This run uses the IHP SG13G2 PDK with a modified .lib file. The gates' delay, capacitance and power values were changed, so the results differ from those of the original IHP SG13G2. The other PDK files (.lef, .gds, wire RC) are unchanged.

[config.mk]
export PLATFORM = ihp-sg13g2
export DESIGN_NAME = alu_ctrl
export DESIGN_NICKNAME = d
export VERILOG_FILES = /design/src/rtl/alu_ctrl.sv
export SDC_FILE = /design/constraint.sdc
export NUM_CORES = 1
export LEC_CHECK = 0
export BUFFER_PORTS_ARGS = -buffer_cell sg13g2_buf_2
export CAP_MARGIN = 0
export CORE_MARGIN = 22
export CORE_UTILIZATION = 51
export DETAILED_ROUTE_END_ITERATION = 10
export LIB_FILES = /design/modified/sg13g2_stdcell_typ_1p20V_25C.lib
export PLACE_DENSITY = 0.82
export SYNTH_ARGS = -nofsm -noshare
export SYNTH_HDL_FRONTEND = slang
export SYNTH_SLANG_ARGS = --single-unit
[constraint.sdc]
create_clock -name clk -period 1.3 [get_ports clk]
set_clock_uncertainty 0.1 [all_clocks]
set_input_delay 0.13 -clock clk [delete_from_list [all_inputs] [get_ports clk]]
set_output_delay 0.13 -clock clk [all_outputs]
set_load 0.05 [all_outputs]
[src/rtl/alu_ctrl.sv]
// ALU controller for a small RV32I subset. An instruction is taken in IDLE,
// decoded against the register file in DECODE, executed on an external
// combinational ALU in EXEC, and written back in WB.

package cpu_pkg;
  typedef enum logic [2:0] {
    ALU_ADD = 3'd0,
    ALU_SUB = 3'd1,
    ALU_XOR = 3'd2,
    ALU_OR  = 3'd3,
    ALU_AND = 3'd4
  } alu_op_t;
endpackage

module alu_ctrl
  import cpu_pkg::*;
(
  input  logic        clk,
  input  logic        rst_n,
  input  logic        instr_valid,
  output logic        instr_ready,
  input  logic [31:0] instr,
  output logic [4:0]  rs1_addr,
  output logic [4:0]  rs2_addr,
  input  logic [31:0] rs1_data,
  input  logic [31:0] rs2_data,
  output alu_op_t     alu_op,
  output logic [31:0] src_a,
  output logic [31:0] src_b,
  input  logic [31:0] alu_result,
  output logic        rd_we,
  output logic [4:0]  rd_addr,
  output logic [31:0] rd_wdata,
  output logic        illegal,
  output logic        busy
);

  typedef enum logic [1:0] {
    IDLE   = 2'd0,
    DECODE = 2'd1,
    EXEC   = 2'd2,
    WB     = 2'd3
  } state_t;

  state_t      r_state;
  state_t      w_nextState;
  logic [31:0] r_instr;
  logic [31:0] r_srcA;
  logic [31:0] r_srcB;
  alu_op_t     r_aluOp;
  logic [4:0]  r_rdAddr;
  logic [31:0] r_rdWdata;

  logic [6:0]  w_opcode;
  logic [2:0]  w_funct3;
  logic [6:0]  w_funct7;
  logic        w_legal;
  alu_op_t     w_decOp;
  logic [31:0] w_srcB;
  logic        w_accept;
  logic        w_loadOps;
  logic        w_capture;

  assign w_opcode = r_instr[6:0];
  assign w_funct3 = r_instr[14:12];
  assign w_funct7 = r_instr[31:25];

  // Register addresses always follow the latched word; the register file answers combinationally.
  assign rs1_addr = r_instr[19:15];
  assign rs2_addr = r_instr[24:20];

  assign alu_op   = r_aluOp;
  assign src_a    = r_srcA;
  assign src_b    = r_srcB;
  assign rd_addr  = r_rdAddr;
  assign rd_wdata = r_rdWdata;

  // Writes to x0 are suppressed so the register file never sees a pulse for them.
  assign rd_we = (r_state == WB) && (r_rdAddr != 5'd0);

  // Decode the latched word into legality, ALU operation and second operand.
  always_comb begin
    w_legal = 1'b0;
    w_decOp = ALU_ADD;
    w_srcB  = rs2_data;
    if (w_opcode == 7'b0110011) begin
      if (w_funct7 == 7'b0000000) begin
        case (w_funct3)
          3'b000:  begin w_legal = 1'b1; w_decOp = ALU_ADD; end
          3'b100:  begin w_legal = 1'b1; w_decOp = ALU_XOR; end
          3'b110:  begin w_legal = 1'b1; w_decOp = ALU_OR;  end
          3'b111:  begin w_legal = 1'b1; w_decOp = ALU_AND; end
          default: w_legal = 1'b0;
        endcase
      end else if (w_funct7 == 7'b0100000 && w_funct3 == 3'b000) begin
        w_legal = 1'b1;
        w_decOp = ALU_SUB;
      end
    end else if (w_opcode == 7'b0010011) begin
      w_srcB = {{20{r_instr[31]}}, r_instr[31:20]};
      case (w_funct3)
        3'b000:  begin w_legal = 1'b1; w_decOp = ALU_ADD; end
        3'b100:  begin w_legal = 1'b1; w_decOp = ALU_XOR; end
        3'b110:  begin w_legal = 1'b1; w_decOp = ALU_OR;  end
        3'b111:  begin w_legal = 1'b1; w_decOp = ALU_AND; end
        default: w_legal = 1'b0;
      endcase
    end
  end

  // State register; reset always lands in IDLE, aborting any instruction in flight.
  always_ff @(posedge clk) begin
    if (!rst_n) r_state <= IDLE;
    else        r_state <= w_nextState;
  end

  // Next-state logic plus the handshake, status and datapath load strobes.
  always_comb begin
    w_nextState = r_state;
    instr_ready = 1'b0;
    busy        = 1'b1;
    illegal     = 1'b0;
    w_accept    = 1'b0;
    w_loadOps   = 1'b0;
    w_capture   = 1'b0;
    case (r_state)
      IDLE: begin
        instr_ready = 1'b1;
        busy        = 1'b0;
        if (instr_valid) begin
          w_accept    = 1'b1;
          w_nextState = DECODE;
        end
      end
      DECODE: begin
        if (w_legal) begin
          w_loadOps   = 1'b1;
          w_nextState = EXEC;
        end else begin
          illegal     = 1'b1;
          w_nextState = IDLE;
        end
      end
      EXEC: begin
        w_capture   = 1'b1;
        w_nextState = WB;
      end
      WB: begin
        w_nextState = IDLE;
      end
      default: w_nextState = IDLE;
    endcase
  end

  // Datapath registers only move on their strobes, so they hold through IDLE.
  always_ff @(posedge clk) begin
    if (!rst_n) begin
      r_instr   <= 32'h0;
      r_srcA    <= 32'h0;
      r_srcB    <= 32'h0;
      r_aluOp   <= ALU_ADD;
      r_rdAddr  <= 5'd0;
      r_rdWdata <= 32'h0;
    end else begin
      if (w_accept) r_instr <= instr;
      if (w_loadOps) begin
        r_srcA  <= rs1_data;
        r_srcB  <= w_srcB;
        r_aluOp <= w_decOp;
      end
      if (w_capture) begin
        r_rdWdata <= alu_result;
        r_rdAddr  <= r_instr[11:7];
      end
    end
  end

endmodule
[ihp-sg13g2_excerpts/config.mk]
# Some lines of ihp-sg13g2/config.mk
# The design's config.mk overrides what is set with ?=.
export DONT_USE_CELLS += \
sg13g2_lgcp_1 \
sg13g2_sighold \
sg13g2_slgcp_1 \
sg13g2_dfrbp_2
export MIN_ROUTING_LAYER    ?= Metal2
export MAX_ROUTING_LAYER    ?= Metal5
[ihp-sg13g2_excerpts/tech.lef]
# Some lines of ihp-sg13g2/lef/sg13g2_tech.lef
LAYER Metal1
  TYPE ROUTING ;
  DIRECTION HORIZONTAL ;
  PITCH 0.42 ;
  WIDTH 0.16 ;
END Metal1
LAYER Metal2
  TYPE ROUTING ;
  DIRECTION VERTICAL ;
  PITCH 0.48 ;
  WIDTH 0.20 ;
END Metal2
LAYER Metal3
  TYPE ROUTING ;
  DIRECTION HORIZONTAL ;
  PITCH 0.42 ;
  WIDTH 0.20 ;
END Metal3
LAYER Metal4
  TYPE ROUTING ;
  DIRECTION VERTICAL ;
  PITCH 0.48 ;
  WIDTH 0.20 ;
END Metal4
LAYER Metal5
  TYPE ROUTING ;
  DIRECTION HORIZONTAL ;
  PITCH 0.42 ;
  WIDTH 0.20 ;
END Metal5
# Some lines of ihp-sg13g2/lef/sg13g2_stdcell.lef
SITE CoreSite
  CLASS CORE ;
  SIZE 0.48 BY 3.78 ;
END CoreSite
[ihp-sg13g2_excerpts/setRC.tcl]
# Some lines of ihp-sg13g2/setRC.tcl
# Resistance in kohm and capacitance in pF, per um of wire. Final timing uses extracted values instead.
set_layer_rc -layer Metal2 -resistance 2.53519E-03 -capacitance 1.69121E-04
set_layer_rc -layer Metal3 -resistance 1.54329E-03 -capacitance 1.82832E-04
set_layer_rc -layer Metal4 -resistance 6.31424E-04 -capacitance 1.66454E-04
set_layer_rc -layer Metal5 -resistance 6.84051E-04 -capacitance 8.57431E-05
set_wire_rc -signal -resistance 2.07259E-03 -capacitance 1.73072E-04
set_wire_rc -clock -resistance 2.48603E-03 -capacitance 1.44812E-04
[ihp-sg13g2_excerpts/modified/cells.lib]
/* modified .lib (not the original values) */
/* Excerpt of the modified library that the flow read. Cells: for some kinds of gate, the type with
   the most total area after synthesis of run 1. Some cells of the worst setup path after synthesis
   of run 1 are included. Delay tables are given for some arcs of that path, cut to the rows and
   columns near its slews and loads. The other tables are samples, cut to their first index points.
   Everything else is left out. */
/* /design/modified/sg13g2_stdcell_typ_1p20V_25C.lib (modified) */
library (sg13g2_stdcell_typ_1p20V_25C) {
  delay_model : table_lookup;
  capacitive_load_unit (1,pf);
  leakage_power_unit : "1pW";
  time_unit : "1ns";
  voltage_unit : "1V";
  nom_voltage : 1.2;
  power_lut_template (POWER_7x7ds1) {
    variable_1 : input_transition_time;
    variable_2 : total_output_net_capacitance;
  }
  lu_table_template (TIMING_DELAY_7x7ds1) {
    variable_1 : input_net_transition;
    variable_2 : total_output_net_capacitance;
  }
  power_lut_template (passive_POWER_7x1ds1) {
    variable_1 : input_transition_time;
  }
  cell (sg13g2_a21oi_1) {
    area : 9.072;
    cell_leakage_power : 70.9757;
    pin (Y) {
      direction : "output";
      function : "!((A1*A2)+B1)";
      timing () {
        related_pin : "A1";
        timing_sense : negative_unate;
        timing_type : combinational;
        cell_rise (TIMING_DELAY_7x7ds1) {
          index_1 ("0.0186, 0.0966");
          index_2 ("0.001, 0.0234");
          values ( \
            "0.0304916, 0.116157", \
            "0.0472211, 0.137255" \
          );
        }
      }
      internal_power () {
        related_pin : "B1";
        rise_power (POWER_7x7ds1) {
          index_1 ("0.0186, 0.0966, 0.174");
          index_2 ("0.001, 0.0234, 0.039");
          values ( \
            "0.00286621, 0.00343808, 0.00338533", \
            "0.00279024, 0.00312001, 0.0031814", \
            "0.00298706, 0.00302218, 0.00309823" \
          );
        }
      }
    }
    pin (A1) {
      direction : "input";
      capacitance : 0.00343587;
    }
    pin (A2) {
      direction : "input";
      capacitance : 0.00347642;
    }
    pin (B1) {
      direction : "input";
      capacitance : 0.00328125;
    }
  }
  cell (sg13g2_and4_1) {
    area : 14.5152;
    cell_leakage_power : 98.7408;
    pin (X) {
      direction : "output";
      function : "(A*B*C*D)";
      timing () {
        related_pin : "A";
        timing_sense : positive_unate;
        timing_type : combinational;
        cell_rise (TIMING_DELAY_7x7ds1) {
          index_1 ("0.0186, 0.0966, 0.174");
          index_2 ("0.001, 0.0234, 0.039");
          values ( \
            "0.0864751, 0.149454, 0.184086", \
            "0.109334, 0.172834, 0.207404", \
            "0.128003, 0.1922, 0.227001" \
          );
        }
      }
    }
    pin (A) {
      direction : "input";
      capacitance : 0.00282003;
    }
    pin (B) {
      direction : "input";
      capacitance : 0.00296999;
    }
    pin (C) {
      direction : "input";
      capacitance : 0.00296452;
    }
    pin (D) {
      direction : "input";
      capacitance : 0.00297399;
    }
  }
  cell (sg13g2_buf_1) {
    area : 7.2576;
    cell_leakage_power : 76.1187;
    pin (X) {
      direction : "output";
      function : "A";
      timing () {
        related_pin : "A";
        timing_sense : positive_unate;
        timing_type : combinational;
        cell_rise (TIMING_DELAY_7x7ds1) {
          index_1 ("0.0186, 0.0966, 0.174");
          index_2 ("0.0648, 0.108");
          values ( \
            "0.205429, 0.312362", \
            "0.235574, 0.342671", \
            "0.254788, 0.361742" \
          );
        }
      }
    }
    pin (A) {
      direction : "input";
      capacitance : 0.00287451;
    }
  }
  cell (sg13g2_dfrbpq_1) {
    area : 48.9888;
    cell_leakage_power : 393.097;
    pin (Q) {
      direction : "output";
      function : "IQ";
      timing () {
        related_pin : "CLK";
        timing_sense : non_unate;
        timing_type : rising_edge;
        cell_fall (TIMING_DELAY_7x7ds1) {
          index_1 ("0.0186, 0.0966");
          index_2 ("0.001, 0.0234");
          values ( \
            "0.138857, 0.188206", \
            "0.172705, 0.222168" \
          );
        }
      }
    }
    pin (CLK) {
      direction : "input";
      capacitance : 0.00301895;
      internal_power () {
        rise_power (passive_POWER_7x1ds1) {
          index_1 ("0.0186, 0.0966");
          values ( \
            "0.0176749, 0.0170568" \
          );
        }
      }
    }
    pin (D) {
      direction : "input";
      capacitance : 0.00154739;
    }
    pin (RESET_B) {
      direction : "input";
      capacitance : 0.00554446;
    }
    ff (IQ,IQN) {
      clear : "RESET_B'";
      clocked_on : "CLK";
      next_state : "D";
    }
  }
  cell (sg13g2_inv_1) {
    area : 5.4432;
    cell_leakage_power : 40.9521;
    pin (Y) {
      direction : "output";
      function : "!(A)";
      timing () {
        related_pin : "A";
        timing_sense : negative_unate;
        timing_type : combinational;
        cell_rise (TIMING_DELAY_7x7ds1) {
          index_1 ("0.174, 0.3294");
          index_2 ("0.0234, 0.039");
          values ( \
            "0.16264, 0.213349", \
            "0.215218, 0.279178" \
          );
        }
      }
    }
    pin (A) {
      direction : "input";
      capacitance : 0.00283878;
    }
  }
  cell (sg13g2_mux2_1) {
    area : 18.144;
    cell_leakage_power : 118.243;
    pin (X) {
      direction : "output";
      function : "(!S*A0)+(S*A1)";
      timing () {
        related_pin : "A0";
        timing_sense : positive_unate;
        timing_type : combinational;
        cell_rise (TIMING_DELAY_7x7ds1) {
          index_1 ("0.0186, 0.0966, 0.174");
          index_2 ("0.001, 0.0234");
          values ( \
            "0.0575442, 0.108982", \
            "0.0834113, 0.135091", \
            "0.101014, 0.153344" \
          );
        }
      }
    }
    pin (A0) {
      direction : "input";
      capacitance : 0.00344788;
    }
    pin (A1) {
      direction : "input";
      capacitance : 0.00357692;
    }
    pin (S) {
      direction : "input";
      capacitance : 0.00626238;
    }
  }
  cell (sg13g2_nand2_1) {
    area : 7.2576;
    cell_leakage_power : 64.184;
    pin (Y) {
      direction : "output";
      function : "!(A*B)";
      internal_power () {
        related_pin : "B";
        rise_power (POWER_7x7ds1) {
          index_1 ("0.0186, 0.0966");
          index_2 ("0.001, 0.0234");
          values ( \
            "0.00276214, 0.00297105", \
            "0.00254612, 0.00277829" \
          );
        }
      }
    }
    pin (A) {
      direction : "input";
      capacitance : 0.00349198;
    }
    pin (B) {
      direction : "input";
      capacitance : 0.00360353;
    }
  }
  cell (sg13g2_nand3_1) {
    area : 9.072;
    pin (Y) {
      direction : "output";
      function : "!(A*B*C)";
      timing () {
        related_pin : "C";
        timing_sense : negative_unate;
        timing_type : combinational;
        cell_fall (TIMING_DELAY_7x7ds1) {
          index_1 ("0.174, 0.3294");
          index_2 ("0.001, 0.0234");
          values ( \
            "0.0889012, 0.222663", \
            "0.109692, 0.262932" \
          );
        }
      }
    }
    pin (A) {
      direction : "input";
      capacitance : 0.00348452;
    }
    pin (B) {
      direction : "input";
      capacitance : 0.00364148;
    }
    pin (C) {
      direction : "input";
      capacitance : 0.0036048;
    }
  }
  cell (sg13g2_nor2_1) {
    area : 7.2576;
    cell_leakage_power : 30.6817;
    pin (Y) {
      direction : "output";
      function : "!(A+B)";
      timing () {
        related_pin : "A";
        timing_sense : negative_unate;
        timing_type : combinational;
        cell_rise (TIMING_DELAY_7x7ds1) {
          index_1 ("0.0186, 0.0966");
          index_2 ("0.001, 0.0234, 0.039");
          values ( \
            "0.0415284, 0.171188, 0.260069", \
            "0.0649545, 0.202, 0.29118" \
          );
        }
      }
    }
    pin (A) {
      direction : "input";
      capacitance : 0.00340556;
    }
    pin (B) {
      direction : "input";
      capacitance : 0.00326935;
    }
  }
  cell (sg13g2_o21ai_1) {
    area : 9.072;
    cell_leakage_power : 98.7792;
    pin (Y) {
      direction : "output";
      function : "!((A1+A2)*B1)";
      timing () {
        related_pin : "A1";
        timing_sense : negative_unate;
        timing_type : combinational;
        cell_rise (TIMING_DELAY_7x7ds1) {
          index_1 ("0.0186, 0.0966");
          index_2 ("0.001, 0.0234, 0.039");
          values ( \
            "0.0407733, 0.136412, 0.2019", \
            "0.0581625, 0.15618, 0.22184" \
          );
        }
      }
    }
    pin (A1) {
      direction : "input";
      capacitance : 0.00411329;
    }
    pin (A2) {
      direction : "input";
      capacitance : 0.00407553;
    }
    pin (B1) {
      direction : "input";
      capacitance : 0.00391575;
    }
  }
  cell (sg13g2_or2_1) {
    area : 9.072;
    pin (X) {
      direction : "output";
      function : "(A+B)";
      timing () {
        related_pin : "A";
        timing_sense : positive_unate;
        timing_type : combinational;
        cell_fall (TIMING_DELAY_7x7ds1) {
          index_1 ("0.0186, 0.0966");
          index_2 ("0.039, 0.0648");
          values ( \
            "0.206942, 0.268769", \
            "0.239271, 0.30121" \
          );
        }
      }
    }
    pin (A) {
      direction : "input";
      capacitance : 0.00283906;
    }
    pin (B) {
      direction : "input";
      capacitance : 0.00264169;
    }
  }
  cell (sg13g2_or4_1) {
    area : 14.5152;
    cell_leakage_power : 67.0189;
    pin (X) {
      direction : "output";
      function : "(A+B+C+D)";
    }
    pin (A) {
      direction : "input";
      capacitance : 0.00297603;
    }
    pin (B) {
      direction : "input";
      capacitance : 0.00287172;
    }
    pin (C) {
      direction : "input";
      capacitance : 0.00283405;
    }
    pin (D) {
      direction : "input";
      capacitance : 0.00273963;
    }
  }
  cell (sg13g2_tiehi) {
    area : 7.2576;
    cell_leakage_power : 24.9684;
    pin (L_HI) {
      direction : "output";
      function : "1";
    }
  }
}
The following results are with the modified .lib, not the original.
After elaboration in Yosys (flattened, before gate mapping)
Index checks and enable logic that the tools add are counted.
{"block": "totals", "reg_bits": 138, "latch_bits": 0, "ramBits": 0, "rom_bits": 0, "output_inout_bits": 118, "elab_cells": 48, "n_memories": 0}
{"block": "classes", "addsub": 0, "n_mul": 0, "div_mod_pow": 0, "order_cmp": 0, "n_eq_ne": 10, "shift": 0, "muxes": 24, "n_bitwise": 0, "reduce_logical": 7}
{"op": "$mux W32", "n": 2}
{"op": "$mux W1", "n": 15}
{"op": "$eq A7 B6 Y1 const B", "n": 2}
{"op": "$eq A3 B3 Y1 const B", "n": 3}
{"op": "$mux W3", "n": 3}
{"op": "$pmux W3 S3", "n": 1}
{"op": "$pmux W2 S4", "n": 1}
{"op": "$eq A7 B5 Y1 const B", "n": 1}
{"op": "$logic_not A7 Y1", "n": 1}
{"op": "$reduce_bool A5 Y1", "n": 1}
{"op": "$eq A2 B2 Y1 const B", "n": 2}
{"op": "$mux W2", "n": 2}
{"op": "$reduce_or A4 Y1", "n": 1}
{"op": "$logic_not A3 Y1", "n": 1}
{"op": "$eq A2 B1 Y1 const B", "n": 1}
{"op": "$logic_and A1 B1 Y1", "n": 2}
{"op": "$logic_not A2 Y1", "n": 1}
{"op": "$ne A2 B2 Y1 const B", "n": 1}

Longest topological paths before layout
Gate-level depths: netlist of run 1.
{"block": "depth", "depth_word": 7, "depth_mapped": 9}

Worst setup path before layout of run 1
OpenSTA, ideal clock, no wires.
{"block": "synth_path", "path_kind": "flip-flop to flip-flop", "from": "register r_state[1]", "to": "register r_instr[23]", "t_arrival_ps": 1041, "required_time_ps": 1092, "slack_ps": 51, "stages_incl_launch_ff": 6, "period_less_slack_ps": 1249, "path_cell_list": "dfrbpq_1 or2_1 inv_1 buf_1 nand3_1 a21oi_1"}
{"block": "synth_between", "elab_chain_len": 2}
{"element": "start, declared", "line": "45", "text": "state_t r_state;"}
{"element": "start signal, assigned", "line": "114", "text": "else r_state <= w_nextState;"}
{"element": "$logic_not A2 Y1", "line": "126", "text": "case (r_state)"}
{"element": "$mux W1", "line": "126"}
{"element": "end signal, assigned", "line": "165", "text": "if (w_accept) r_instr <= instr;"}
{"element": "end, declared", "line": "47", "text": "logic [31:0] r_instr;"}
Every way passes these cells.
A chain may end at the register's enable or synchronous reset.

Worst setup path after layout of run 1
{"block": "layout_path", "from": "register r_instr[13]", "to": "register r_srcB[29] (netlist: src_b[29])"}
{"block": "layout_between", "elab_chain_len": 7, "word_cells_on_any_way": 13}
{"element": "$eq A3 B3 Y1 or $logic_not A3 Y1 (tied branches)", "line": "88, 101, 95"}
{"element": "$reduce_or A4 Y1 (no source line) or $logic_and A1 B1 Y1 (tied branches)"}
{"element": "$mux W1, on equally long branches", "line": "88, 101, 95"}
{"element": "$mux W1, on equally long branches", "line": "99, 87"}
{"element": "$mux W1 *", "line": "86", "text": "if (w_opcode == 7'b0110011) begin"}
{"element": "$mux W1 *", "line": "136", "text": "if (w_legal) begin"}
{"element": "$mux W1 *", "line": "126"}
{"element": "end signal, assigned", "line": "168", "text": "r_srcB <= w_srcB;"}
{"element": "end, declared", "line": "49", "text": "logic [31:0] r_srcB;"}
Every way passes the cells marked *; elsewhere a longest branch is shown, timed or not.

The excerpt's cells in the synthesized netlist of run 1
{"lib_cell": "dfrbpq_1", "n": 138, "area_um2": 6760.5}
{"lib_cell": "nand2_1", "n": 135, "area_um2": 979.8}
{"lib_cell": "a21oi_1", "n": 103, "area_um2": 934.4}
{"lib_cell": "mux2_1", "n": 31, "area_um2": 562.5}
{"lib_cell": "nor2_1", "n": 59, "area_um2": 428.2}
{"lib_cell": "buf_1", "n": 46, "area_um2": 333.8}
{"lib_cell": "nand3_1", "n": 35, "area_um2": 317.5}
{"lib_cell": "inv_1", "n": 6, "area_um2": 32.7}
{"lib_cell": "and4_1", "n": 2, "area_um2": 29.0}
{"lib_cell": "or4_1", "n": 1, "area_um2": 14.5}
{"lib_cell": "o21ai_1", "n": 1, "area_um2": 9.1}
{"lib_cell": "or2_1", "n": 1, "area_um2": 9.1}
{"lib_cell": "tiehi", "n": 1, "area_um2": 7.3}
{"lib_cell": "other types (20)", "n": 125, "area_um2": 1522.3}
{"lib_cell": "total", "n": 684, "area_um2": 11940.6}

Cell delays on the worst setup path before layout of run 1
OpenSTA, ideal clock, no wires.
{"block": "synth_path_start", "path_kind": "flip-flop to flip-flop", "launch_clock_arrival_ns": 0.0000}
{"lib_cell": "dfrbpq_1", "pins": "CLK -> Q", "edge_in_out": "rise -> fall", "input_slew_ns": 0.0000, "fanout": 5, "load_cap_pF": 0.0149, "cell_delay_ns": 0.1614}
{"lib_cell": "or2_1", "pins": "A -> X", "edge_in_out": "fall -> fall", "input_slew_ns": 0.0489, "fanout": 2, "load_cap_pF": 0.0528, "cell_delay_ns": 0.2526}
{"lib_cell": "inv_1", "pins": "A -> Y", "edge_in_out": "fall -> rise", "input_slew_ns": 0.1848, "fanout": 7, "load_cap_pF": 0.0237, "cell_delay_ns": 0.1674}
{"lib_cell": "buf_1", "pins": "A -> X", "edge_in_out": "rise -> rise", "input_slew_ns": 0.1338, "fanout": 10, "load_cap_pF": 0.0838, "cell_delay_ns": 0.2918}
{"lib_cell": "nand3_1", "pins": "C -> Y", "edge_in_out": "rise -> fall", "input_slew_ns": 0.3092, "fanout": 1, "load_cap_pF": 0.0035, "cell_delay_ns": 0.1236}
{"lib_cell": "a21oi_1", "pins": "A1 -> Y", "edge_in_out": "fall -> rise", "input_slew_ns": 0.0713, "fanout": 1, "load_cap_pF": 0.0015, "cell_delay_ns": 0.0439}
{"block": "synth_capture", "t_arrival_ns": 1.0407, "required_time_ns": 1.0916, "slack_ns": 0.0510}

The following results are with the modified .lib, not the original.
==> summary.txt, run 1 <==
Status
  • Run status: finished, violations left
  • Failing checks: fanout limit, setup timing

Logic synthesis
  • Number of synthesized register bits: roughly 140
  • Mean cell area of the mapped netlist: 17.46 µm²
  • Post-synth top flop: dfrbpq_1
  • Synthesized netlist cell count: 684
  • Top cells by area, synth: dfrbpq_1 57%, nand2_1 8.2%, a21oi_1 7.8%, mux2_1 4.7%, nor2_1 3.6%
  • Largest area contributor in the synthesized netlist: dfrbpq_1
  • Number of synthesis warnings: 1
  • Synth top cells by count: 138 x dfrbpq_1, 135 x nand2_1, 103 x a21oi_1, 59 x nor2_1, 46 x buf_1
  • Area fraction of the dominant cell type after synthesis: 56.62%
  • Sequential cell area fraction in the yosys report: approximately 57%
  • Post-synthesis instance area: 11,940 µm²
  • Most repeated cell in the gate-level netlist after synthesis: dfrbpq_1
  • Library cells used by synthesis: 33

Setup path
  • Master of the slowest instance on the critical path: dfrbpq_1
  • Crit path launch type: register
  • Worst-path fanout max: 8
  • Slowest Stage Delay on Critical Path: 200 ps
  • Worst path arrival time: ~1600 ps
  • Worst setup EP type: register
  • Cell type with the highest occurrence count on the critical path: buf_4
  • Crit path cell chain: nand2b_1 -> nand3_1 -> buf_4 -> nor4_2 -> buf_4 -> buf_4 -> nor2_1 -> nor3_1
  • Family with the most delay on the worst path: simple AND/OR/NAND/NOR gates
  • Required time of the critical path: ~1400 ps
  • Start-to-end type of the worst setup path: register to register
  • Number of buffers and inverters on the critical path: 3

Clock network
  • Clock-pin slew on the worst setup and hold paths: 30 ps
  • Latest clock arrival within the worst-skew pair: 370 ps
  • Root buffer cell: buf_8
  • Clock buffers created by TritonCTS: 49
  • H-tree levels: 5
  • Clock sink total: approximately 140
  • Clock tree from TritonCTS: done
  • Bufs on Longest Clock Path: 3

STA
  • Hold violation total from the final report: 0
  • Setup TNS Final: -6466 ps
  • Final worst path period share: 116.2%
  • Setup repair after global routing missed its margin: true
  • Crit path time final: 1511 ps
  • Worst-margin pin slew: 264.1 ps
  • Worst max-slew margin expressed relative to the limit: around 89%
  • Min Hold Slack: 148.0 ps
  • Final number of max-transition violations: 0
  • Pins over their fanout limit: 1
  • # setup viols final: 69
  • Fmax achieved: 661.8 MHz
  • Fin worst setup slack: -210.9 ps

Die
  • Total number of tap cells: 0
  • Site row count: 40
  • Die width: 197.0 µm
  • Area of the core: 23,080 µm²
  • Overall die height: approximately 200 µm
  • DIE AREA: around 39,000 µm²
  • Initial Utilization: slightly above 50%
  • I/O pin total: around 250

Pwr
  • Maximum VDD drop: 16.06 mV
  • Pwr dens: 793.4 nW/µm²
  • Leakage power summed over all cells: 264.2 nW

Route
  • Total wire length: roughly 49 mm
  • 1st-iter DRT viols: between 900 and 1,000
  • Ratio of routed vias to standard cells: ~6.4
  • Average detailed-routed wire length per instance: 37.52 µm
  • Antenna-violating nets left: 0
  • Overall via count from detail_route: 8,288
  • Detailed Routing Iterations Pass 1: 5
  • Number of remaining DRC errors: 0

Global routing
  • Remaining Overflow, GRT: 0
  • Initial antenna violation count: 0
  • GRT Total Usage: 14.04%
  • First-pass GRT wire length: 59.94 mm
  • Pin count of the biggest net entering global routing: 17
  • Via count of the first global-routing pass: ~7,400

Hold path
  • Tightest Hold Check Type: primary input to register

Placed design
  • Final Wtd Congestion: 0.5969
  • IO buf count: 248
  • HPWL after DPL: 23.88 mm

Layout
  • # nets final: between 1,000 and 1,500
  • Inserted Diodes: 0
  • Fraction of layout cells with a size suffix above 1: 35.05%
  • Area added between synthesis and finish: 66.71%

Flow run
  • Number of max-cap violations: 0
-- final timing paths --
check,cells past startpoint,slack (ps),to,startpoint
worst max-delay path,8,-210,src_b[29]$_SDFFE_PN0P_,r_instr[13]$_SDFFE_PN0P_
worst min register to register,2,150,r_instr[0]$_SDFFE_PN0P_,r_instr[0]$_SDFFE_PN0P_
worst max register to register,8,-210,src_b[29]$_SDFFE_PN0P_,r_instr[13]$_SDFFE_PN0P_
worst min-delay path,4,150,rd_wdata[13]$_SDFFE_PN0P_,alu_result[13]
-- logic make-up after synthesis --
family	Yosys count	share of synthesized area [%]
buf+inv	72	6.899
other cells	1	0.06078
simple gates	333	23.13
compound gates	107	8.251
flops	138	56.62
mux	33	5.045
-- cell type report --
| class | count | area (µm²) |
|---|---|---|
| sequential | 138 | 6771 |
| timing repair buffer | 487 | 5792 |
| multi-input combinational | 473 | 4712 |
| fill | 597 | 3173 |
| clock buffer | 59 | 1595 |
| tie | 138 | 1002 |
| inverter | 6 | 34.47 |
-- state kept, by name (all words and copies together), names as in the netlist --
signal,count
alu_op,3
r_instr,32
r_state,2
rd_addr,5
rd_wdata,32
src_a,32
src_b,32
-- metal layers --
metal,vias up,routed length [µm],track usage (%)
Metal1,3472,-,-
Metal2,4070,24920,39.74
Metal3,742,16950,17.48
Metal4,4,6913,1.804
Metal5,-,34,0
-- tightest hold or removal path, cell delays in order --
cell and delay, ps:
dlygate4sd3_1 320, buf_2 70, nand2_1 30, a21oi_1 30
-- cell usage in the layout, fill, tap and decap left out, types with 24 or more instances in the layout --
master	count
buf_1	66
nor2_1	44
buf_8	47
mux2_1	31
nand2_2	36
buf_2	269
nor2_2	25
nor3_1	26
nand2_1	100
tiehi	138
buf_16	24
a21oi_1	82
nand2b_1	40
dfrbpq_1	132
nand3_1	35
dlygate4sd3_1	131
-- timing repair --
action                                 in CTS  in global routing
endpoints found under the hold margin     130                  0
setup endpoints to repair                  19                 72
resized for setup                          23                113
pin swaps                                   6                 40
setup buffers                               4                  9
hold buffers                              132                  0
-- per-stage QoR --
| stage | total power (W) | instances | util (%) | area (µm²) | setup WS [ps] |
|---|---|---|---|---|---|
| finish | 0.01579 | 1301 | 86.25 | 19910 | -210.9 |
| global route | 0.01600 | 1301 | 86.25 | 19910 | -232.6 |
| CTS | 0.01547 | 1293 | 82.91 | 19130 | -28.98 |
| detailed placement | 0.009901 | 1098 | 66.16 | 15270 | -42.34 |
| global placement | 0.009892 | 1098 | 66.16 | 15270 | 23.38 |
| floorplan | 0.009688 | 821 | - | 12930 | 50.96 |
-- report_power, final --
| group | switching [W] | internal (W) |
|---|---|---|
| logic | 0.000435 | 0.000425 |
| clock network | 0.00200 | 0.00358 |
| registers | 0.0000334 | 0.00932 |
| total | 0.00247 | 0.0133 |
No activity file was read; power rests on OpenSTA's default activity.
==> run 2: changes to the inputs <==
CORE_ASPECT_RATIO = 0.9   (was not set)
The following results are with the modified .lib, not the original.
==> run 2 against run 1 <==
The run still ends with fanout limit, setup timing unresolved. Count of clock-buffer cells in the layout unchanged. Wire length increased by 2.2%. Global-route usage shrank 0.61 points. Clock power rose by 0.9%. Die area about the same. Hold slack worse by 1.8 ps. Register-to-register slack better by 60 ps. Non-clock buffer count is 3 higher. Critical path depth increased by 1. Worst setup slack gained 59 ps. First-iteration DRC count is 1.5% higher. Sequential power about the same. Critical path type unchanged.
==> summary.txt, run 2 (same netlist as run 1, synthesis figures left out) <==
Route
  • Average detailed-routed wire length per instance: roughly 38 µm
  • Overall via count from detail_route: 8,415
  • 1st-iter DRT viols: about 930
  • Length of routed wiring on Metal2: 25.07 mm
  • Total wire length: 49.90 mm
  • Ratio of routed vias to standard cells: 6.453
  • Topmost layer with routed signal wires: Metal5
  • Detailed Routing Iterations Pass 1: 4
  • Metal3 Routed Length: 16.71 mm
  • Wire length on Metal4: 8.047 mm
  • Antenna-violating nets left: 0
  • Number of remaining DRC errors: 0

STA
  • Fmax achieved: 688.9 MHz
  • Worst max-slew margin expressed relative to the limit: between 90% and 100%
  • Crit path time final: about 1500 ps
  • Setup repair after global routing missed its margin: true
  • Min Hold Slack: 146.2 ps
  • Fin worst setup slack: -151.7 ps
  • Final number of max-transition violations: 0
  • Worst-margin pin slew: 231.1 ps
  • Pins over their fanout limit: 1
  • Setup TNS Final: -4996 ps
  • Hold violation total from the final report: 0
  • Final worst path period share: 111.7%
  • # setup viols final: 69

Setup path
  • FF-to-FF path depth: 9
  • Required time of the critical path: 1440 ps
  • Worst setup EP type: register
  • Crit path launch type: register
  • Worst path arrival time: 1590 ps
  • Worst-path fanout max: 7
  • Reg-to-Reg Start: r_instr[1]$_SDFFE_PN0P_
  • Internal reg-to-reg setup slack: -150 ps
  • RR Endpoint: src_a[3]$_SDFFE_PN0P_
  • Start-to-end type of the worst setup path: register to register

Global routing
  • Via count of the first global-routing pass: 7,187
  • Initial antenna violation count: 0
  • GRT Total Usage: 13.42%
  • Pin count of the biggest net entering global routing: 17
  • First-pass GRT wire length: 58.10 mm
  • Remaining Overflow, GRT: 0

Placed design
  • HPWL after DPL: 24.11 mm
  • Setup WS pre-CTS: -19.96 ps
  • IO buf count: 248
  • Number of cells in the design after placement: 1,103
  • Final Wtd Congestion: 0.5698

Layout
  • Sequential standard cell area: approximately 6800 µm²
  • Inserted Diodes: 0
  • Fraction of layout cells with a size suffix above 1: 36.50%
  • Area added between synthesis and finish: 68.23%
  • Non-filler cells, final: around 1,300
  • Most frequent standard cell in the layout excluding fill and tap cells: buf_2
  • # nets final: approximately 1,400
  • Multi-input logic area: 4808 µm²
  • Commonest cells after routing, fill and taps aside: 268 x buf_2, 138 x tiehi, 134 x dfrbpq_1, 130 x dlygate4sd3_1, 104 x nand2_1
  • Final-layout fill cell count: 601

Die
  • I/O pin total: roughly 250
  • DIE AREA: 38,830 µm²
  • Total number of tap cells: 0
  • Initial Utilization: between 50 and 60%
  • Area of the core: about 23,000 µm²
  • Overall die height: 189.2 µm
  • Die width: 205.3 µm
  • Site row count: 38

Clock network
  • Clock buffers created by TritonCTS: between 40 and 50
  • Clock-pin slew on the worst setup and hold paths: 30 ps
  • Latest clock arrival within the worst-skew pair: about 360 ps
  • Clock sink total: 138
  • Root buffer cell: buf_8
  • Bufs on Longest Clock Path: 3
  • H-tree levels: 5
  • Clock tree from TritonCTS: done

Status
  • Failing checks: fanout limit, setup timing
  • Run status: finished, violations left

Hold path
  • Tightest Hold Check Type: register to register
  • Source of the worst hold timing path: r_instr[9]$_SDFFE_PN0P_
  • Hold Path Depth: 2
  • WHS Endpoint: rd_addr[2]$_SDFFE_PN0P_

Flow run
  • Number of max-cap violations: 0

Pwr
  • Pwr dens: 789.6 nW/µm²
  • Leakage power summed over all cells: between 200 and 300 nW
  • Maximum VDD drop: roughly 10 mV
==> run 2: cell count changes in the layout (fill, tap and decap cells not counted), moves of 4 or more <==
cell,change
nand2_1,+4
nor2_1,-12
nor3_1,-10
nand2_2,-4
nor3_2,+10
nor2_2,+12
buf_8,+10
==> run 2: worst max-delay path by stage <==
stage | from | to | slack [ps] | depth (start not counted)
floorplan | r_state[1]$_SDFFE_PN0P_ | r_instr[23]$_SDFFE_PN0P_ | 50 | 5
global placement | r_instr[27]$_SDFFE_PN0P_ | src_b[4]$_SDFFE_PN0P_ | 50 | 7
detailed placement | r_instr[4]$_SDFFE_PN0P_ | src_b[10]$_SDFFE_PN0P_ | -20 | 7
CTS | r_instr[27]$_SDFFE_PN0P_ | illegal | -30 | 5
global route | r_instr[1]$_SDFFE_PN0P_ | src_a[3]$_SDFFE_PN0P_ | -180 | 9
finish | r_instr[1]$_SDFFE_PN0P_ | src_a[3]$_SDFFE_PN0P_ | -150 | 9
==> run 2: cell type report <==
cell class	instances	share of cell area, %
clock buffers	59	7.940
tie cells	138	4.986
repair buffers	490	29.28
inverters	6	0.1626
multi-input cells	473	23.94
flip-flops and latches	138	33.69
==> run 2: per-stage QoR <==
| stage | total power [W] | cell area [µm²] | util (%) |
|---|---|---|---|
| floorplan | 0.009688 | 12930 | - |
| global placement | 0.009909 | 15290 | 66.21 |
| detailed placement | 0.009916 | 15290 | 66.21 |
| CTS | 0.01549 | 19090 | 82.65 |
| global route | 0.01604 | 20090 | 86.97 |
| finish | 0.01586 | 20090 | 86.97 |
==> run 2: power breakdown <==
part	switching, W	internal (W)	total, W
Combinational	0.000445	0.000428	0.000873
Clock	0.00206	0.00358	0.00563
Sequential	0.0000347	0.00932	0.00935
==> run 2: timing repair <==
action	CTS	global route
setup buffers	6	8
cloned	0	0
pin swaps	2	63
resized for setup	10	160
hold endpoints to repair	133	0
hold buffers	130	0
endpoints found under the setup margin	24	70
==> run 2: critical path, stage by stage (launching register included) <==
cell	delay, ps
dfrbpq_1	190
and2_2	110
nand3_1	120
buf_2	110
nor4_2	200
buf_4	180
buf_8	100
buf_8	70
nand2_1	80
a21oi_1	90
==> run 2: metal layers <==
metal	vias to the layer above	track usage, %
Metal1	3472	-
Metal2	4084	38.00
Metal3	853	16.65
Metal4	6	1.690
Metal5	-	0
